$ cat config.mk
export PLATFORM = ihp-sg13g2
export DESIGN_NAME = mul_add_flat
export DESIGN_NICKNAME = d
export VERILOG_FILES = /design/src/rtl/mul_add_pkg.sv /design/src/rtl/mul_add_if.sv /design/src/rtl/mul_add.sv /design/src/flat_wrapper.sv
export SDC_FILE = /design/constraint.sdc
export NUM_CORES = 1
export LEC_CHECK = 0
export CORE_MARGIN = 24
export CORE_UTILIZATION = 50
export DETAILED_ROUTE_END_ITERATION = 16
export DONT_BUFFER_PORTS = 1
export PLACE_DENSITY_LB_ADDON = 0.25
export SYNTH_ARGS = -nofsm -noshare
export SYNTH_HDL_FRONTEND = slang
export SYNTH_SLANG_ARGS = --single-unit
$ cat constraint.sdc
create_clock -name clk -period 2.2 [get_ports clk]
set_input_delay 0.11 -clock clk [delete_from_list [all_inputs] [get_ports clk]]
set_output_delay 0.11 -clock clk [all_outputs]
set_load 0.02 [all_outputs]
$ cat src/rtl/mul_add_pkg.sv
// mul_add_pkg: shared minicalc definitions; FSM encoding and sizing helpers for mul_add.
package mul_add_pkg;
   localparam int STATE_W = 2;
   typedef enum logic [STATE_W-1:0] {
      IDLE = 2'd0,
      RUN  = 2'd1,
      DONE = 2'd2
   } state_e;
   function automatic int cnt_width(input int bits);
      return bits > 1 ? $clog2(bits) : 1;
   endfunction
endpackage

$ cat src/rtl/mul_add_if.sv
// mul_add_if: start/busy/done handshake bundle with operands and result for mul_add.
interface mul_add_if #(parameter int BITS = 4);
   logic              start;
   logic [BITS-1:0]   a;
   logic [BITS-1:0]   b;
   logic [BITS-1:0]   c;
   logic              busy;
   logic              done;
   logic [2*BITS-1:0] result;
   modport master (output start, a, b, c, input busy, done, result);
   modport slave  (input start, a, b, c, output busy, done, result);
endinterface

$ cat src/rtl/mul_add.sv
// mul_add: sequential unsigned a*b+c, one multiplier bit per clock under a start/busy/done handshake.
module mul_add
   import mul_add_pkg::*;
#(
   parameter int BITS = 4
) (
   input logic       clk,
   input logic       rst,
   mul_add_if.slave  bus
);
   localparam int CW = cnt_width(BITS);
   localparam int RW = 2 * BITS;
   state_e          state_q, state_d;
   logic [BITS-1:0] a_q, a_d, b_q, b_d;
   logic [RW-1:0]   acc_q, acc_d, result_q, result_d, sum;
   logic [CW-1:0]   cnt_q, cnt_d;
   logic            last;
   always_comb begin
      last     = cnt_q == CW'(BITS - 1);
      sum      = acc_q + (b_q[cnt_q] ? ({{BITS{1'b0}}, a_q} << cnt_q) : '0);
      state_d  = state_q;
      a_d      = a_q;
      b_d      = b_q;
      acc_d    = acc_q;
      cnt_d    = cnt_q;
      result_d = result_q;
      if (state_q == IDLE && bus.start) begin
         a_d     = bus.a;
         b_d     = bus.b;
         acc_d   = {{BITS{1'b0}}, bus.c};
         cnt_d   = '0;
         state_d = RUN;
      end else if (state_q == RUN) begin
         acc_d    = sum;
         cnt_d    = cnt_q + 1'b1;
         state_d  = last ? DONE : RUN;
         // result is published on the same edge that enters DONE, so done and result align
         result_d = last ? sum : result_q;
      end else if (state_q == DONE) begin
         state_d = IDLE;
      end
   end
   always_ff @(posedge clk) begin
      if (rst) begin
         state_q  <= IDLE;
         a_q      <= '0;
         b_q      <= '0;
         acc_q    <= '0;
         cnt_q    <= '0;
         result_q <= '0;
      end else begin
         state_q  <= state_d;
         a_q      <= a_d;
         b_q      <= b_d;
         acc_q    <= acc_d;
         cnt_q    <= cnt_d;
         result_q <= result_d;
      end
   end
   assign bus.busy   = state_q == RUN;
   assign bus.done   = state_q == DONE;
   assign bus.result = result_q;
endmodule

$ cat src/flat_wrapper.sv
// flat-port wrapper written by rule: the top's interface ports become plain ports
module mul_add_flat import mul_add_pkg::*;
#(
   parameter int BITS = 4
)
  (clk, rst, bus_start, bus_a, bus_b, bus_c, bus_busy, bus_done, bus_result);
  mul_add_if #(.BITS(BITS)) bus_i ();
  input logic clk;
  input logic rst;
  input wire logic [$bits(bus_i.start)-1:0] bus_start;
  input wire logic [$bits(bus_i.a)-1:0] bus_a;
  input wire logic [$bits(bus_i.b)-1:0] bus_b;
  input wire logic [$bits(bus_i.c)-1:0] bus_c;
  output wire logic [$bits(bus_i.busy)-1:0] bus_busy;
  output wire logic [$bits(bus_i.done)-1:0] bus_done;
  output wire logic [$bits(bus_i.result)-1:0] bus_result;
  assign bus_i.start = bus_start;
  assign bus_i.a = bus_a;
  assign bus_i.b = bus_b;
  assign bus_i.c = bus_c;
  assign bus_busy = bus_i.busy;
  assign bus_done = bus_i.done;
  assign bus_result = bus_i.result;
  mul_add #(.BITS(BITS)) u_core (.clk(clk), .rst(rst), .bus(bus_i));
endmodule
$ cat ihp-sg13g2_excerpts/config.mk
# Some lines of ihp-sg13g2/config.mk
# The design's config.mk overrides what is set with ?=.
export DONT_USE_CELLS += \
sg13g2_lgcp_1 \
sg13g2_sighold \
sg13g2_slgcp_1 \
sg13g2_dfrbp_2
export IO_PLACER_V ?= Metal2
export IO_PLACER_H ?= Metal3
export MIN_ROUTING_LAYER    ?= Metal2
export MAX_ROUTING_LAYER    ?= Metal5
$ cat ihp-sg13g2_excerpts/tech.lef
# Some lines of ihp-sg13g2/lef/sg13g2_tech.lef
LAYER Metal2
  TYPE ROUTING ;
  DIRECTION VERTICAL ;
  PITCH 0.48 ;
  WIDTH 0.20 ;
END Metal2
LAYER Metal3
  TYPE ROUTING ;
  DIRECTION HORIZONTAL ;
  PITCH 0.42 ;
  WIDTH 0.20 ;
END Metal3
LAYER Metal4
  TYPE ROUTING ;
  DIRECTION VERTICAL ;
  PITCH 0.48 ;
  WIDTH 0.20 ;
END Metal4
LAYER Metal5
  TYPE ROUTING ;
  DIRECTION HORIZONTAL ;
  PITCH 0.42 ;
  WIDTH 0.20 ;
END Metal5
# Some lines of ihp-sg13g2/lef/sg13g2_stdcell.lef
SITE CoreSite
  CLASS CORE ;
  SIZE 0.48 BY 3.78 ;
END CoreSite
$ cat ihp-sg13g2_excerpts/setRC.tcl
# Some lines of ihp-sg13g2/setRC.tcl
# kohm/um and pF/um, for estimates until the routed wires are extracted.
set_layer_rc -layer Metal2 -resistance 2.53519E-03 -capacitance 1.69121E-04
set_layer_rc -layer Metal3 -resistance 1.54329E-03 -capacitance 1.82832E-04
set_layer_rc -layer Metal4 -resistance 6.31424E-04 -capacitance 1.66454E-04
set_layer_rc -layer Metal5 -resistance 6.84051E-04 -capacitance 8.57431E-05
set_wire_rc -signal -resistance 2.07259E-03 -capacitance 1.73072E-04
set_wire_rc -clock -resistance 2.48603E-03 -capacitance 1.44812E-04
$ cat ihp-sg13g2_excerpts/cells.lib
/* Parts of the Liberty data used for synthesis and timing (excerpt, values as in the source).
   Cells: for some kinds of gate, the type with the most total area after synthesis of run 1. It
   also covers part of the worst setup path after layout of run 1. Delay tables are given for some
   arcs of that path. Where several tables fit an arc's edges, the slowest sets its delay; tables
   that set no delay on this path are left out. Further tables are examples, with their first few
   index points only. Everything else is left out. */
/* ihp-sg13g2/lib/sg13g2_stdcell_typ_1p20V_25C.lib */
library (sg13g2_stdcell_typ_1p20V_25C) {
  delay_model : table_lookup;
  capacitive_load_unit (1,pf);
  leakage_power_unit : "1pW";
  time_unit : "1ns";
  voltage_unit : "1V";
  nom_temperature : 25;
  nom_voltage : 1.2;
  operating_conditions (sg13g2_stdcell_typ_1p20V_25C) {
    process : 1;
    temperature : 25;
    voltage : 1.2;
  }
  power_lut_template (POWER_7x7ds1) {
    variable_1 : input_transition_time;
    variable_2 : total_output_net_capacitance;
  }
  lu_table_template (TIMING_DELAY_7x7ds1) {
    variable_1 : input_net_transition;
    variable_2 : total_output_net_capacitance;
  }
  power_lut_template (passive_POWER_7x1ds1) {
    variable_1 : input_transition_time;
  }
  cell (sg13g2_a21oi_1) {
    area : 9.072;
    cell_leakage_power : 114.477;
    pin (Y) {
      direction : "output";
      function : "!((A1*A2)+B1)";
    }
    pin (A1) {
      direction : "input";
      capacitance : 0.00301392;
      rise_capacitance : 0.00298592;
      fall_capacitance : 0.00304192;
    }
    pin (A2) {
      direction : "input";
      capacitance : 0.00304949;
      rise_capacitance : 0.00309582;
      fall_capacitance : 0.00300316;
    }
    pin (B1) {
      direction : "input";
      capacitance : 0.00287829;
      rise_capacitance : 0.0029488;
      fall_capacitance : 0.00280779;
    }
  }
  cell (sg13g2_buf_1) {
    area : 7.2576;
    pin (X) {
      direction : "output";
      function : "A";
      timing () {
        related_pin : "A";
        timing_sense : positive_unate;
        timing_type : combinational;
        cell_rise (TIMING_DELAY_7x7ds1) {
          index_1 ("0.0186, 0.0966, 0.174, 0.3294, 0.6408, 1.263, 2.5074");
          index_2 ("0.001, 0.0234, 0.039, 0.0648, 0.108, 0.18, 0.3");
          values ( \
            "0.0497009, 0.115315, 0.158891, 0.230819, 0.350969, 0.551218, 0.884669", \
            "0.0829743, 0.149228, 0.192875, 0.26469, 0.385024, 0.585176, 0.91895", \
            "0.103788, 0.170779, 0.214343, 0.286279, 0.406452, 0.606907, 0.940268", \
            "0.132908, 0.202704, 0.246186, 0.317797, 0.437829, 0.63809, 0.971759", \
            "0.172056, 0.249008, 0.292117, 0.363637, 0.483223, 0.683356, 1.01661", \
            "0.224761, 0.315172, 0.358203, 0.429152, 0.5489, 0.747993, 1.08054", \
            "0.295565, 0.406667, 0.45348, 0.525325, 0.64542, 0.845755, 1.1786" \
          );
        }
      }
    }
    pin (A) {
      direction : "input";
      capacitance : 0.00226339;
      rise_capacitance : 0.00229273;
      fall_capacitance : 0.00223405;
    }
  }
  cell (sg13g2_dfrbpq_1) {
    area : 48.9888;
    cell_leakage_power : 510.516;
    pin (Q) {
      direction : "output";
      function : "IQ";
    }
    pin (CLK) {
      direction : "input";
      capacitance : 0.00276968;
      rise_capacitance : 0.00296935;
      fall_capacitance : 0.00253673;
      internal_power () {
        rise_power (passive_POWER_7x1ds1) {
          index_1 ("0.0186, 0.0966, 0.174");
          values ( \
            "0.0110468, 0.0106605, 0.0106869" \
          );
        }
      }
    }
    pin (D) {
      direction : "input";
      capacitance : 0.00141962;
      rise_capacitance : 0.00140953;
      fall_capacitance : 0.00142972;
    }
    pin (RESET_B) {
      direction : "input";
      capacitance : 0.00508666;
      rise_capacitance : 0.00509659;
      fall_capacitance : 0.00507838;
    }
    ff (IQ,IQN) {
      clear : "RESET_B'";
      clocked_on : "CLK";
      next_state : "D";
    }
  }
  cell (sg13g2_mux4_1) {
    area : 38.1024;
    pin (X) {
      direction : "output";
      function : "(A0*(!S0*!S1))+(A1*(S0*!S1))+(A2*(!S0*S1))+(A3*(S0*S1))";
      timing () {
        related_pin : "S0";
        timing_sense : negative_unate;
        timing_type : combinational;
        when : "(A2 * !A3 * S1)";
        cell_fall (TIMING_DELAY_7x7ds1) {
          index_1 ("0.0186, 0.0966, 0.174, 0.3294, 0.6408, 1.263, 2.5074");
          index_2 ("0.001, 0.0234, 0.039, 0.0648, 0.108, 0.18, 0.3");
          values ( \
            "0.194835, 0.275779, 0.316005, 0.376246, 0.473544, 0.633285, 0.898353", \
            "0.234428, 0.315231, 0.355565, 0.416041, 0.513167, 0.672991, 0.938279", \
            "0.259685, 0.3404, 0.380296, 0.440952, 0.538142, 0.697789, 0.963171", \
            "0.296848, 0.377372, 0.417106, 0.477745, 0.574825, 0.734406, 0.999884", \
            "0.352369, 0.433161, 0.472763, 0.533236, 0.630368, 0.789764, 1.05485", \
            "0.432988, 0.514317, 0.554269, 0.61458, 0.711835, 0.871289, 1.13639", \
            "0.545097, 0.628162, 0.66899, 0.729649, 0.827378, 0.987331, 1.25271" \
          );
        }
      }
    }
    pin (A0) {
      direction : "input";
      capacitance : 0.0027824;
      rise_capacitance : 0.00282588;
      fall_capacitance : 0.00273892;
    }
    pin (A1) {
      direction : "input";
      capacitance : 0.00275974;
      rise_capacitance : 0.00280055;
      fall_capacitance : 0.00271894;
    }
    pin (A2) {
      direction : "input";
      capacitance : 0.00278105;
      rise_capacitance : 0.0028228;
      fall_capacitance : 0.0027393;
    }
    pin (A3) {
      direction : "input";
      capacitance : 0.00284281;
      rise_capacitance : 0.00288339;
      fall_capacitance : 0.00280222;
    }
    pin (S0) {
      direction : "input";
      capacitance : 0.00824878;
      rise_capacitance : 0.00983066;
      fall_capacitance : 0.0066669;
    }
    pin (S1) {
      direction : "input";
      capacitance : 0.00501805;
      rise_capacitance : 0.0050733;
      fall_capacitance : 0.0049628;
    }
  }
  cell (sg13g2_nand2_1) {
    area : 7.2576;
    cell_leakage_power : 81.2456;
    pin (Y) {
      direction : "output";
      function : "!(A*B)";
      internal_power () {
        related_pin : "B";
        rise_power (POWER_7x7ds1) {
          index_1 ("0.0186, 0.0966, 0.174");
          index_2 ("0.001, 0.0234, 0.039");
          values ( \
            "0.00191815, 0.00206323, 0.00203896", \
            "0.00176814, 0.00192937, 0.00193448", \
            "0.00188254, 0.00186873, 0.00190522" \
          );
        }
      }
    }
    pin (A) {
      direction : "input";
      capacitance : 0.00288593;
      rise_capacitance : 0.00292764;
      fall_capacitance : 0.00284422;
    }
    pin (B) {
      direction : "input";
      capacitance : 0.00297812;
      rise_capacitance : 0.00309603;
      fall_capacitance : 0.0028602;
    }
  }
  cell (sg13g2_or4_1) {
    area : 14.5152;
    pin (X) {
      direction : "output";
      function : "(A+B+C+D)";
      timing () {
        related_pin : "A";
        timing_sense : positive_unate;
        timing_type : combinational;
        cell_fall (TIMING_DELAY_7x7ds1) {
          index_1 ("0.0186, 0.0966, 0.174, 0.3294, 0.6408, 1.263, 2.5074");
          index_2 ("0.001, 0.0234, 0.039, 0.0648, 0.108, 0.18, 0.3");
          values ( \
            "0.186325, 0.273292, 0.314355, 0.376627, 0.47518, 0.635858, 0.90263", \
            "0.21251, 0.299456, 0.341238, 0.403, 0.501472, 0.662333, 0.928837", \
            "0.231399, 0.318971, 0.360401, 0.422785, 0.520952, 0.681753, 0.948369", \
            "0.259576, 0.349301, 0.391453, 0.454151, 0.552887, 0.713769, 0.980452", \
            "0.297874, 0.392412, 0.436033, 0.500334, 0.599201, 0.760749, 1.0277", \
            "0.342544, 0.448359, 0.494647, 0.560988, 0.661532, 0.823234, 1.09098", \
            "0.390952, 0.517973, 0.570618, 0.642783, 0.748923, 0.912335, 1.18113" \
          );
        }
      }
    }
    pin (A) {
      direction : "input";
      capacitance : 0.00258785;
      rise_capacitance : 0.00260102;
      fall_capacitance : 0.00257468;
    }
    pin (B) {
      direction : "input";
      capacitance : 0.00249715;
      rise_capacitance : 0.00253225;
      fall_capacitance : 0.00246206;
    }
    pin (C) {
      direction : "input";
      capacitance : 0.00246439;
      rise_capacitance : 0.00251537;
      fall_capacitance : 0.00241342;
    }
    pin (D) {
      direction : "input";
      capacitance : 0.00238229;
      rise_capacitance : 0.00248657;
      fall_capacitance : 0.00227801;
    }
  }
}
**Word level (Yosys, flattened, before mapping)**

Cells that the tools add are included.

- Add/sub/neg operators: 2
- $lt $le $gt $ge: 1
- Eq/ne operators: 3
- Shift-type cells: 1
- Multiplexer cells: 9
- Bitwise gates (word level): 1
- Reductions and logical operators: 7

Operator list:

| cell | number |
|---|---|
| adder 8 bit | 1 |
| two-way mux 4 bit | 2 |
| two-way mux 8 bit | 1 |
| left shift 4 x 2 -> 8 bit | 1 |
| two-way mux 2 bit | 3 |
| equality test 2 bit, second input constant | 2 |
| nonzero test 2 bit | 2 |
| < comparator 2 x 3 -> 1 bit, second input constant | 1 |
| AND reduction 3 bit | 1 |
| nonzero test 3 bit | 1 |
| adder 2 x 1 -> 2 bit, second input constant | 1 |
| binary-select mux 1 bit (select 2 bit) | 1 |
| equality test 2 x 1 -> 1 bit, second input constant | 1 |
| zero test 2 bit | 1 |
| two-way mux 1 bit | 2 |
| OR reduction 2 bit | 1 |
| logical AND 1 bit | 1 |
| inverter 1 bit | 1 |

- Bits in registers: 28
- Bits of input ports: 15
- Logic and storage cells: 32

**Depth between registers and ports, before layout**

Gate-level depths: netlist of run 1.

- Depth after elaboration: 6
- Depth in mapped cells: 11

**Worst setup path after synthesis of run 1**

OpenSTA, ideal clock, no wires.

- Path kind: reg-to-reg
- From: register u_core.cnt_q[0]
- To: register u_core.result_q[6] (netlist: u_core.bus.result[6])
- Library setup time: 0.127 ns
- Data arrival time: 1.566 ns
- Required time: 2.073 ns
- Slack: 0.507 ns
- Stages on the path, launching flop included: 12
- Path buffers: 2
- Period minus slack after synthesis: 1.693 ns
- Path through: dfrbpq_1 -> buf_16 -> buf_16 -> nor2b_2 -> a22oi_1 -> nand2_2 -> a221oi_1 -> nor3_1 -> or4_1 -> xnor2_1 -> mux2_1 -> o21ai_1

- Word-level cells in the longest chain between the ends: 4
- Elaborated cells between the ends (all ways): 7
- Classes of those cells: add/sub: 1; eq/ne: 1; shift: 1; mux: 3; reduce/logical: 1

Ends and longest elaborated chain:

| element | line | source |
|---|---|---|
| from (decl) | mul_add.sv:16 | `logic [CW-1:0] cnt_q, cnt_d;` |
| from (signal assigned) | mul_add.sv:56 | `cnt_q <= cnt_d;` |
| binary-select mux 1 bit (select 2 bit) | mul_add.sv:20 | `sum = acc_q + (b_q[cnt_q] ? ({{BITS{1'b0}}, a_q} << cnt_q) : '0);` |
| two-way mux 1 bit (not written as such) | mul_add.sv:20 |  |
| two-way mux 8 bit | mul_add.sv:20 |  |
| adder 8 bit | mul_add.sv:20 |  |
| to (signal assigned) | mul_add.sv:57 | `result_q <= result_d;` |
| to (decl) | mul_add.sv:15 | `logic [RW-1:0] acc_q, acc_d, result_q, result_d, sum;` |

Parallel ways exist; a longest one is shown, timed or not. The select of a mux whose other input is x is not followed.
A chain may end at the register's enable or synchronous reset.

**Final worst setup path of run 1**

Ends and elaborated chain as after synthesis.

**Use of the excerpt's cells after synthesis of run 1**

Instances and area:

| cell type | number | total area (sq um) |
|---|---|---|
| dfrbpq_1 | 28 | 1,371.7 |
| nand2_1 | 39 | 283.0 |
| a21oi_1 | 27 | 244.9 |
| mux4_1 | 2 | 76.2 |
| buf_1 | 4 | 29.0 |
| or4_1 | 2 | 29.0 |
| other types (26) | 129 | 1,404.2 |
| all cells | 231 | 3,438.1 |

**Worst setup path after layout of run 1, arc by arc**

Extracted parasitics: loads include the wires, and delays are computed at the effective capacitance, not at the whole load.

- Path kind: reg-to-reg
- Clock arrival at the launching flip-flop: 0.1956 ns

Arc by arc:

| cell type | timing arc | edge in and out | wire delay to the input (ns) | slew at the input (ns) | fanout | load capacitance (pF) | cell delay (ns) | arrival at the output (ns) |
|---|---|---|---|---|---|---|---|---|
| dfrbpq_1 | CLK->Q | rise->rise | 0.0000 | 0.0509 | 5 | 0.0252 | 0.2423 | 0.4379 |
| buf_1 | A->X | rise->rise | 0.0001 | 0.1082 | 5 | 0.0292 | 0.1685 | 0.6065 |
| mux4_1 | S0->X | rise->fall | 0.0002 | 0.1249 | 1 | 0.0060 | 0.2619 | 0.8685 |
| nand2_2 | B->Y | fall->rise | 0.0000 | 0.0469 | 4 | 0.0187 | 0.0613 | 0.9298 |
| inv_1 | A->Y | rise->fall | 0.0002 | 0.0566 | 2 | 0.0069 | 0.0465 | 0.9765 |
| a221oi_1 | B1->Y | fall->rise | 0.0000 | 0.0333 | 5 | 0.0195 | 0.2668 | 1.2433 |
| nor3_1 | A->Y | rise->fall | 0.0003 | 0.2992 | 2 | 0.0074 | 0.1286 | 1.3722 |
| or4_1 | A->X | fall->fall | 0.0000 | 0.0866 | 3 | 0.0143 | 0.2608 | 1.6331 |
| xnor2_1 | A->Y | fall->rise | 0.0001 | 0.0784 | 3 | 0.0138 | 0.1530 | 1.7862 |
| mux2_1 | S->X | rise->fall | 0.0001 | 0.1767 | 1 | 0.0038 | 0.2022 | 1.9885 |
| o21ai_1 | B1->Y | fall->rise | 0.0000 | 0.0378 | 1 | 0.0020 | 0.0358 | 2.0244 |

- Data arrival time: 2.0244 ns
- Required time: 2.2713 ns
- Slack: 0.2469 ns

==> qor_table.md, run 1 <==
| Metric | Reported | Unit |
|---|---|---|
| Class of the most critical hold timing path | in -> reg | - |
| Buffers and inverters on the worst path | 2 | - |
| Slew headroom | 0.881 | - |
| Worst skew pair latency | 0.20 | ns |
| Setup-failing EPs final | 0 | - |
| Post-Syn Area | 3440 | um^2 |
| Gpl congestion | 0.473 | - |
| Most used flip-flop cell after synthesis | dfrbpq_1 | - |
| Core Footprint | 6550 | um^2 |
| Count of final hold-check violations | 0 | - |
| Leakage Power | 194 | nW |
| Final Slew Violations | 0 | - |
| Number of remaining DRC errors | 0 | - |
| VDD IR max | 7.26 | mV |
| Violation count after the first detailed-route iteration | 105 | - |
| Unique masters post-synth | 32 | - |
| Fmax | 512 | MHz |
| Reg-to-reg slack, setup | 0.25 | ns |
| Worst-case reg-to-reg path depth | 10 | - |
| Average cell area after synthesis | 14.9 | um^2 |
| Hold wc startpoint | bus_a[3] | - |
| Worst R2R End | u_core.bus.result[6] | - |
| Total number of placement rows | 21 | - |
| Quantity of gates resized following cts | 0 | - |
| Top Ports | 25 | - |
| Arrival time at the worst endpoint | 2.02 | ns |
| Clock tree skew after final layout | 0.00401 | ns |
| Longest Clk Path Bufs | 2 | - |
| Sequential share of the synthesized area | 0.399 | - |
| Antenna diodes | 0 | - |
| Metal3 usage | 0.0773 | - |
| Hold Crit Depth | 2 | - |
| Power after layout | 0.000996 | W |
| TritonCTS clock tree | done | - |
| Global routing Metal2 resource utilization | 0.122 | - |
| Fraction of layout cells with a size suffix above 1 | 0.0372 | - |
| Clk root buf | buf_4 | - |
| Part of the cycle the worst path needs | 0.888 | - |
| Final critical-path required period | 1.95 | ns |
| Aggregate negative setup slack | 0 | ns |
| Effective utilization at floorplan | 0.525 | - |
| CP max stage cell | a221oi_1 | - |
| Number of register bits inferred by synthesis | 28 | - |
| Pin count of the biggest net entering global routing | 20 | - |
| Commonest cells after routing, fill and taps aside | nand2_1, dfrbpq_1, tiehi, a21oi_1 | - |
| Cell count after synthesis | 231 | - |
| Number of buffers created by CTS | 5 | - |
| Die Outline Area | 17100 | um^2 |
| Max capacitance violation total | 0 | - |
| Chip height | 131 | um |
| PwrDens | 273 | nW/um^2 |
| Type of the setup path with the least slack | reg -> reg | - |
| Clk sink count | 28 | - |
| Nets | 286 | - |
| Width of the die | 131 | um |
| Clock edge transition at the registers on the reported setup and hold paths | 0.05 | ns |
| Number of max-fanout violations in the final report | 0 | - |
| Run status | finished clean | - |
| Number of H-tree branching levels | 2 | - |
| Family of cells with the greatest summed delay on the critical path | multiplexers | - |
| Antenna violations before repair | 0 | - |
| Placed wire-length estimate | 4.64 | mm |
| Router iterations before antenna repair | 4 | - |
| Post-synthesis to final-layout area growth | 6.02 | % |
| Tapcells | 0 | - |
| # port buffers | 0 | - |
| Layer carrying the most global-route usage | Metal2 | - |
| Critical Path End Type | flop | - |
| Antenna-violating nets left | 0 | - |
| Worst Hold Endpoint | u_core.a_q[3] | - |
| Average wire per standard cell | 22.3 | um |
| Critical Path Max Stage Delay | 0.27 | ns |
| GRT Resource Usage Total | 0.0486 | - |
| Reg-to-reg critical path startpoint | u_core.cnt_q[0] | - |
| Crit Path Max Fanout | 5 | - |
| Setup repair after global routing missed its margin | no | - |
| Most common cell after layout, fill and taps aside | nand2_1 | - |
| Cell Chain, Critical Path | buf_1 > mux4_1 > nand2_2 > inv_1 > a221oi_1 > nor3_1 > or4_1 > xnor2_1 > mux2_1 > o21ai_1 | - |
| Global routing Metal4 resource utilization | 0 | - |
| Via count of the routed design | 1617 | - |
| Vias per cell | 6.01 | - |
| Ys Warns | 1 | - |
| Required time of the worst setup path | 2.27 | ns |
| GRT overflow | 0 | - |
| Post-CTS Setup Inserts | 0 | - |
| First-pass GRT wire length | 9.69 | mm |
| Critical path launch point type | flop | - |
| Critical path depth | 10 | - |
| Overall routed net length | 5.99 | mm |
| Vias in the first global route | 1578 | - |
| Hold slack | 0.0146 | ns |
| Slew of the pin with the lowest slew margin | 0.299 | ns |
[synthesized netlist by cell type (2+ instances only)]
cell | count | area (um^2)
nand4_1 | 5 | 54.4
nand3_1 | 10 | 90.7
or3_2 | 2 | 29.0
a21o_1 | 3 | 38.1
dfrbpq_1 | 28 | 1370
nor2b_1 | 7 | 63.5
xnor2_1 | 11 | 160
or4_1 | 2 | 29.0
and3_1 | 2 | 25.4
mux4_1 | 2 | 76.2
a21oi_1 | 27 | 245
nand2_1 | 39 | 283
nand2b_1 | 7 | 63.5
and2_1 | 5 | 45.4
mux2_1 | 5 | 90.7
nor3_1 | 10 | 90.7
a221oi_1 | 3 | 43.5
o21ai_1 | 12 | 109
nand2_2 | 2 | 21.8
buf_1 | 4 | 29.0
nor2_1 | 15 | 109
inv_1 | 11 | 59.9
nand3b_1 | 3 | 38.1
a22oi_1 | 4 | 43.4
buf_16 | 2 | 90.7
or3_1 | 2 | 25.4
buf_4 | 3 | 43.5
[worst register-to-register path: stages, from the launching register on]
cell and delay [ns]:
dfrbpq_1 0.24, buf_1 0.17, mux4_1 0.26, nand2_2 0.06, inv_1 0.05, a221oi_1 0.27, nor3_1 0.13, or4_1 0.26
xnor2_1 0.15, mux2_1 0.20, o21ai_1 0.04
[cell type report]
| type | count | area [um^2] |
|---|---|---|
| tie | 28 | 203 |
| fill | 371 | 2910 |
| sequential | 28 | 1370 |
| timing repair buffer | 16 | 125 |
| multi-input combinational | 181 | 1810 |
| clock buffer | 5 | 72.6 |
| inverter | 11 | 59.9 |
[logic make-up after synthesis]
| logic type | synth area share |
|---|---|
| and+or+nand+nor | 0.289 |
| DFF | 0.399 |
| other | 0.00211 |
| xor gates and xnor gates | 0.0507 |
| AOI/OAI and AO/OA | 0.139 |
| buffers and inverters | 0.0718 |
| muxes | 0.0486 |
[how the worst max path moves through the flow]
stage / startpoint / endpoint / slack, ns
2_1_floorplan: u_core.cnt_q[0] / u_core.bus.result[6] / 0.51
3_3_place_gp: u_core.cnt_q[0] / u_core.bus.result[6] / 0.33
3_5_place_dp: u_core.cnt_q[0] / u_core.bus.result[6] / 0.30
4_1_cts: u_core.cnt_q[0] / u_core.bus.result[6] / 0.27
5_1_grt: u_core.cnt_q[0] / u_core.bus.result[6] / 0.11
6_report: u_core.cnt_q[0] / u_core.bus.result[6] / 0.25
[repair_timing]
| action | CTS | global route |
|---|---|---|
| setup endpoints to repair | 0 | 0 |
| endpoints found under the hold margin | 19 | 0 |
| hold buffers | 1 | 0 |
[registers in the layout, summed over array words and instances, names as in the netlist]
| name | flops |
|---|---|
| u_core.a_q | 4 |
| u_core.cnt_q | 2 |
| u_core.bus.result | 8 |
| u_core.acc_q | 8 |
| u_core.state_q | 2 |
| u_core.b_q | 4 |
[through the flow]
stage	std cells	setup slack [ns]	utilization	instance area (um^2)
final	269	0.247	0.556	3650
after floorplan	258	0.507	-	3630
after detailed placement	260	0.302	0.539	3530
after CTS	266	0.274	0.553	3620
after global placement	260	0.330	0.539	3530
after global routing	269	0.106	0.556	3650
[power breakdown]
part / total [W] / internal [W] / switching [W]
Sequential: 0.000721 / 0.000707 / 0.0000142
Clock: 0.000190 / 0.0000842 / 0.000105
Combinational: 0.0000852 / 0.0000356 / 0.0000496
[layer usage]
| metal | part of all wire | up-vias | wire length [um] |
|---|---|---|---|
| Metal1 | - | 870 | - |
| Metal2 | 0.56 | 714 | 3340 |
| Metal3 | 0.42 | 29 | 2530 |
| Metal4 | 0.017 | 4 | 104 |
| Metal5 | 0.0015 | - | 9 |
Power figures use the tool's default switching activity.
==> run 2, diff against run 1 <==
--- a/config.mk
+++ b/config.mk
@@ -9,6 +9,7 @@
 export CORE_UTILIZATION = 50
 export DETAILED_ROUTE_END_ITERATION = 16
 export DONT_BUFFER_PORTS = 1
+export MAX_ROUTING_LAYER = Metal4
 export PLACE_DENSITY_LB_ADDON = 0.25
 export SYNTH_ARGS = -nofsm -noshare
 export SYNTH_HDL_FRONTEND = slang
==> constraint.sdc (replaced) <==
create_clock -name clk -period 2.4 [get_ports clk]
set_input_delay 0.12 -clock clk [delete_from_list [all_inputs] [get_ports clk]]
set_output_delay 0.12 -clock clk [all_outputs]
set_load 0.02 [all_outputs]
==> run 2 against run 1 <==
Routed wire length grew 5.4%. Largest cell class unchanged. Clock skew grew 0.0041 ns. Largest power group unchanged. Critical path type unchanged. Worst hold slack gained 0.0062 ns. Sequential power decreased by 8.2%. Via count rose by 0.99%. Final cell count down 1.1%. Combinational power is 9.9% lower. Final area fell by 0.60%. Core utilization decreased by 0.33 points. Worst setup slack better by 0.035 ns.
==> qor_table.md, run 2 (synthesized netlist as in run 1, its figures left out) <==
| Metric | Reported | Unit | Change |
|---|---|---|---|
| Antenna-violating nets left | 0 | - | unchanged |
| Run status | finished clean | - |  |
| Type of the setup path with the least slack | reg -> reg | - |  |
| Router iterations before antenna repair | 4 | - | unchanged |
| Slew headroom | 0.877 | - | -0.00331 |
| # port buffers | 0 | - | unchanged |
| Number of buffers created by CTS | 5 | - | unchanged |
| Placed wire-length estimate | 4.68 | mm | +0.86% |
| Leakage Power | 191 | nW | -1.8% |
| Worst setup startpoint | u_core.cnt_q[0] | - |  |
| VDD IR max | 2.48 | mV | -66% |
| Final critical-path required period | 2.12 | ns | +0.165 ns |
| Antenna violations before repair | 0 | - | unchanged |
| Number of max-fanout violations in the final report | 0 | - | unchanged |
| Via count of the routed design | 1633 | - | +0.99% |
| Clock tree skew after final layout | 0.00816 | ns | +0.00415 ns |
| Width of the die | 131 | um | unchanged |
| Buffers and inverters on the worst path | 2 | - | unchanged |
| First-pass GRT wire length | 9.99 | mm | +3.1% |
| Antenna diodes | 0 | - | unchanged |
| Aggregate negative setup slack | 0 | ns | unchanged |
| Tapcells | 0 | - | unchanged |
| Max capacitance violation total | 0 | - | unchanged |
| Clock network fraction of design power | 0.194 | - | +0.003 |
| CP max stage cell | dfrbpq_1 | - |  |
| Hold slack | 0.0207 | ns | +0.00615 ns |
| Setup repair after global routing missed its margin | no | - |  |
| Setup-failing EPs final | 0 | - | unchanged |
| Critical path launch point type | flop | - |  |
| Top Ports | 25 | - | unchanged |
| Part of the total power dissipated in sequential elements | 0.723 | - | about the same |
| Logic pwr share | 0.084 | - | -0.002 |
| Reg-to-reg slack, setup | 0.28 | ns | +0.04 ns |
| Longest Clk Path Bufs | 2 | - | unchanged |
| Worst skew pair latency | 0.20 | ns | about the same |
| Power after layout | 0.000917 | W | -8.0% |
| Violation count after the first detailed-route iteration | 131 | - | +25% |
| Switching Share | 0.174 | - | +0.00397 |
| Pin count of the biggest net entering global routing | 20 | - | unchanged |
| Average wire per standard cell | 23.7 | um | +6.6% |
| Count of final hold-check violations | 0 | - | unchanged |
| Class of the most critical hold timing path | in -> reg | - |  |
| Internal cell power | 0.000757 | W | -8.4% |
| Most common cell after layout, fill and taps aside | nand2_1 | - |  |
| Arrival time at the worst endpoint | 2.19 | ns | +0.17 ns |
| Final Slew Violations | 0 | - | unchanged |
| Quantity of gates resized following cts | 0 | - | unchanged |
| Net Sw Power | 0.000159 | W | -5.8% |
| Post-synthesis to final-layout area growth | 5.38 | % |  |
| Core Footprint | 6550 | um^2 | unchanged |
| Critical path depth | 10 | - | unchanged |
| Fraction of layout cells with a size suffix above 1 | 0.0376 | - | +0.000419 |
| Worst R2R End | u_core.bus.result[6] | - |  |
| Clk sink count | 28 | - | unchanged |
| Fill cell count | 392 | - | +5.7% |
| Gpl congestion | 0.585 | - | +24% |
| Die Outline Area | 17100 | um^2 | unchanged |
| Overall routed net length | 6.31 | mm | +5.4% |
| Crit Path Max Fanout | 8 | - | +3 |
| Worst-case reg-to-reg path depth | 10 | - | unchanged |
| TritonCTS clock tree | done | - |  |
| Count of placed standard cells including taps | 257 | - | -1.2% |
| Layout Cells excl Fill | 266 | - | -1.1% |
| Final setup margin | 0.282 | ns | +0.0352 ns |
| Commonest cells after routing, fill and taps aside | nand2_1, dfrbpq_1, tiehi, a21oi_1, nor2_1 | - |  |
| Critical Path Max Stage Delay | 0.30 | ns | +0.03 ns |
| Number of H-tree branching levels | 2 | - | unchanged |
| Cell Chain, Critical Path | buf_1 > mux4_1 > nand2_2 > inv_1 > a221oi_1 > nor3_1 > or4_1 > xnor2_1 > mux2_1 > o21ai_1 | - |  |
| GRT Resource Usage Total | 0.0701 | - | +0.0216 |
| Pre-CTS setup slack | 0.338 | ns | +0.0357 ns |
| Vias per cell | 6.14 | - | +2.1% |
| Nets | 283 | - | -1.0% |
| Total number of placement rows | 21 | - | unchanged |
| Slew of the pin with the lowest slew margin | 0.307 | ns | +0.00829 ns |
| Effective utilization at floorplan | 0.525 | - | unchanged |
| Part of the cycle the worst path needs | 0.882 | - | -0.00530 |
| Chip height | 131 | um | unchanged |
| Critical Path End Type | flop | - |  |
| Vias in the first global route | 1635 | - | +3.6% |
| Fmax | 472 | MHz | -7.8% |
| Number of remaining DRC errors | 0 | - | unchanged |
| GRT overflow | 0 | - | unchanged |
| PwrDens | 253 | nW/um^2 | -7.4% |
| Required time of the worst setup path | 2.47 | ns | +0.20 ns |
| Clk root buf | buf_4 | - |  |
| Post-CTS Setup Inserts | 0 | - | unchanged |
| Family of cells with the greatest summed delay on the critical path | multiplexers | - |  |
| Clock edge transition at the registers on the reported setup and hold paths | 0.06 | ns | about the same |
| Capture point of the critical path | u_core.bus.result[6] | - |  |
| Reg-to-reg critical path startpoint | u_core.cnt_q[0] | - |  |
[run 2: cell types whose count changed in the layout (fill, tap and decap cells not counted), sizes merged]
cell	delta
buf	-3
[run 2: cell type report]
cell class / count / area, um^2 / share of cell area
multi-input combinational: 181 / 1810 / 0.500
sequential: 28 / 1370 / 0.379
tie: 28 / 203 / 0.0561
timing repair buffer: 13 / 103 / 0.0285
clock buffer: 5 / 72.6 / 0.0200
inverter: 11 / 59.9 / 0.0165
[run 2: worst min-delay path by stage]
stage,startpoint,to,slack (ns),depth (start not counted)
after floorplan,bus_a[0],u_core.a_q[0],0.23,2
after CTS,bus_b[1],u_core.b_q[1],0.01,2
after detailed placement,rst,u_core.bus.result[4],0.19,1
final,bus_b[1],u_core.b_q[1],0.02,2
after global routing,bus_b[1],u_core.b_q[1],0.009,2
after global placement,rst,u_core.bus.result[4],0.19,1
[run 2: worst reg2reg max path, stage delays in order (launching register included)]
cell      delay (ns)
dfrbpq_1        0.30
buf_1           0.22
mux4_1          0.30
nand2_2         0.06
inv_1           0.05
a221oi_1        0.27
nor3_1          0.14
or4_1           0.27
xnor2_1         0.15
mux2_1          0.20
o21ai_1         0.03
[run 2: what timing repair did]
action,in CTS,in global routing
setup endpoints to repair,0,0
hold endpoints to repair,19,0
hold buffers,1,0
[run 2: layer usage]
layer,global-route usage,wire [um],vias to the layer above
Metal2,0.129,3440,733
Metal5,-,0,-
Metal3,0.0789,2710,34
Metal4,0,167,0
Metal1,-,-,866
[run 2: per-stage QoR]
| stage | instance area (um^2) | utilization |
|---|---|---|
| floorplan | 3630 | - |
| global placement | 3510 | 0.536 |
| detailed placement | 3510 | 0.536 |
| CTS | 3600 | 0.550 |
| global route | 3620 | 0.553 |
| finish | 3620 | 0.553 |
[run 2: power by group through the flow]
stage                     Combinational, W  Clock, W  Sequential [W]
after CTS                        0.0000753  0.000184        0.000661
after detailed placement         0.0000708         0        0.000671
after global placement           0.0000698         0        0.000670
after floorplan                  0.0000731         0        0.000665
after global routing             0.0000863  0.000202        0.000663
final                            0.0000768  0.000177        0.000662
==> run 3, diff against run 2 <==
--- a/config.mk
+++ b/config.mk
@@ -9,8 +9,8 @@
 export CORE_UTILIZATION = 50
 export DETAILED_ROUTE_END_ITERATION = 16
 export DONT_BUFFER_PORTS = 1
-export MAX_ROUTING_LAYER = Metal4
 export PLACE_DENSITY_LB_ADDON = 0.25
+export SLEW_MARGIN = 20
 export SYNTH_ARGS = -nofsm -noshare
 export SYNTH_HDL_FRONTEND = slang
 export SYNTH_SLANG_ARGS = --single-unit
==> run 3 against run 2 <==
Global-route usage down 2.0 points. Flip-flop and latch count unchanged. Critical path depth unchanged. Final area unchanged. Core utilization unchanged. Die area unchanged. Critical path type unchanged. Largest power group unchanged. Final cell count unchanged.
==> qor_table.md, run 3 (synthesized netlist as in run 1, its figures left out) <==
| Metric | Reported | Unit | Change |
|---|---|---|---|
| Run status | finished clean | - |  |
| Post-CTS Setup Inserts | 0 | - | unchanged |
| Overall routed net length | 6.28 | mm | -0.44% |
| TritonCTS clock tree | done | - |  |
| Placed wire-length estimate | 4.68 | mm | unchanged |
| Fraction of layout cells with a size suffix above 1 | 0.0376 | - | unchanged |
| Average wire per standard cell | 23.6 | um | -0.44% |
| Internal cell power | 0.000757 | W | about the same |
| Required time of the worst setup path | 2.47 | ns | about the same |
| Type of the setup path with the least slack | reg -> reg | - |  |
| CP max stage cell | dfrbpq_1 | - |  |
| GRT Resource Usage Total | 0.0505 | - | -0.0196 |
| Commonest cells after routing, fill and taps aside | nand2_1, dfrbpq_1, tiehi, a21oi_1, nor2_1 | - |  |
| Router iterations before antenna repair | 4 | - | unchanged |
| First-pass GRT wire length | 10.0 | mm | about the same |
| Storage element area | 1370 | um^2 | unchanged |
| Vias in the first global route | 1621 | - | -0.86% |
| Fmax | 476 | MHz | +0.74% |
| Total number of placement rows | 21 | - | unchanged |
| Count of final hold-check violations | 0 | - | unchanged |
| Clock network fraction of design power | 0.194 | - | about the same |
| Cell Chain, Critical Path | buf_1 > mux4_1 > nand2_2 > inv_1 > a221oi_1 > nor3_1 > or4_1 > xnor2_1 > mux2_1 > o21ai_1 | - |  |
| Max capacitance violation total | 0 | - | unchanged |
| Setup repair after global routing missed its margin | no | - |  |
| Hold buffer count at cts | 1 | - | unchanged |
| Nets | 283 | - | unchanged |
| Most common cell after layout, fill and taps aside | nand2_1 | - |  |
| Part of the cycle the worst path needs | 0.876 | - | -0.00645 |
| Leakage Power | 191 | nW | unchanged |
| Global routing Metal2 resource utilization | 0.129 | - | +0.000531 |
| Width of the die | 131 | um | unchanged |
| Logic pwr share | 0.084 | - | about the same |
| Core Footprint | 6550 | um^2 | unchanged |
| Antenna violations before repair | 0 | - | unchanged |
| Clk root buf | buf_4 | - |  |
| Gpl congestion | 0.476 | - | -19% |
| Worst skew pair latency | 0.20 | ns | about the same |
| Clk sink count | 28 | - | unchanged |
| # port buffers | 0 | - | unchanged |
| Layer carrying the most global-route usage | Metal2 | - |  |
| Metal3 Wirelength | 2.68 | mm | -1.0% |
| Worst-case reg-to-reg path depth | 10 | - | unchanged |
| Chip height | 131 | um | unchanged |
| Global routing Metal4 resource utilization | 0 | - | unchanged |
| Violation count after the first detailed-route iteration | 138 | - | +5.3% |
| Clock edge transition at the registers on the reported setup and hold paths | 0.05 | ns | about the same |
| Slew headroom | 0.873 | - | -0.00390 |
| Part of the total power dissipated in sequential elements | 0.723 | - | about the same |
| Net Sw Power | 0.000159 | W | about the same |
| Tapcells | 0 | - | unchanged |
| Critical path launch point type | flop | - |  |
| Metal4 wire length | 186 | um | +11% |
| Aggregate negative setup slack | 0 | ns | unchanged |
| Longest Clk Path Bufs | 2 | - | unchanged |
| GRT overflow | 0 | - | unchanged |
| Setup-failing EPs final | 0 | - | unchanged |
| Area taken by multi-input logic gates | 1810 | um^2 | unchanged |
| PwrDens | 253 | nW/um^2 | about the same |
| Critical Path End Type | flop | - |  |
| VDD IR max | 2.48 | mV | -0.11% |
| Number of remaining DRC errors | 0 | - | unchanged |
| Via count of the routed design | 1635 | - | +0.12% |
| Number of max-fanout violations in the final report | 0 | - | unchanged |
| Arrival time at the worst endpoint | 2.18 | ns | about the same |
| Pre-CTS setup slack | 0.338 | ns | unchanged |
| Post-synthesis to final-layout area growth | 5.38 | % | unchanged |
| Pin count of the biggest net entering global routing | 20 | - | unchanged |
| Slew of the pin with the lowest slew margin | 0.317 | ns | +0.00979 ns |
| Quantity of gates resized following cts | 0 | - | unchanged |
| Critical Path Max Stage Delay | 0.30 | ns | about the same |
| Antenna-violating nets left | 0 | - | unchanged |
| Metal3 usage | 0.0787 | - | -0.000203 |
| Clock tree skew after final layout | 0.00675 | ns | -0.00140 ns |
| Metal2 Wirelength | 3.42 | mm | -0.58% |
| Number of H-tree branching levels | 2 | - | unchanged |
| Final critical-path required period | 2.10 | ns | -0.0155 ns |
| Number of buffers created by CTS | 5 | - | unchanged |
| Effective utilization at floorplan | 0.525 | - | unchanged |
| Hold Crit Depth | 2 | - | unchanged |
| Crit Path Max Fanout | 8 | - | unchanged |
| Final setup margin | 0.298 | ns | +0.0155 ns |
| Switching Share | 0.174 | - | about the same |
| Top Ports | 25 | - | unchanged |
| Final Slew Violations | 0 | - | unchanged |
| Die Outline Area | 17100 | um^2 | unchanged |
| Fill cell count | 392 | - | unchanged |
| Antenna diodes | 0 | - | unchanged |
| Class of the most critical hold timing path | in -> reg | - |  |
| Vias per cell | 6.15 | - | +0.12% |
-- run 3: worst paths after layout --
path              startpoint                   end  slack [ns]
max          u_core.cnt_q[0]  u_core.bus.result[6]        0.30
min                 bus_a[3]         u_core.a_q[3]        0.02
max reg2reg  u_core.cnt_q[0]  u_core.bus.result[6]        0.30
min reg2reg    u_core.b_q[0]         u_core.b_q[0]        0.33
-- run 3: routing by layer --
metal | share of wire | vias to the layer above
Metal1 | - | 867
Metal2 | 0.54 | 730
Metal3 | 0.43 | 38
Metal4 | 0.030 | 0
Metal5 | 0 | -
-- run 3: per-stage QoR --
step	total power [W]	instance area [um^2]	util	instances	hold WS, ns
floorplan	0.000738	3630	-	258	0.226
global placement	0.000740	3510	0.536	257	0.185
detailed placement	0.000742	3510	0.536	257	0.188
CTS	0.000921	3600	0.550	263	0.0147
global route	0.000952	3620	0.553	266	0.00906
finish	0.000916	3620	0.553	266	0.0242
-- run 3: cell type report --
| type | instances | share of cell area |
|---|---|---|
| Sequential cell | 28 | 0.379 |
| Tie cell | 28 | 0.0561 |
| Clock buffer | 5 | 0.0200 |
| Inverter | 11 | 0.0165 |
| Timing Repair Buffer | 13 | 0.0285 |
| Multi-Input combinational cell | 181 | 0.500 |
-- run 3: critical path, delay by kind of cell (launching register included) --
kind,cells,cell delay (ns)
flip-flops,1,0.30
AO/OA/AOI/OAI,2,0.30
XOR/XNOR,1,0.15
AND/OR/NAND/NOR,3,0.45
buffers and inverters,2,0.27
multiplexers,2,0.50
-- run 3: power by group through the flow --
stage	combinational [W]	clock (W)	sequential, W
after detailed placement	0.0000708	0	0.000671
after CTS	0.0000753	0.000184	0.000661
final	0.0000768	0.000177	0.000662
after global routing	0.0000863	0.000202	0.000663
after floorplan	0.0000731	0	0.000665
after global placement	0.0000698	0	0.000670
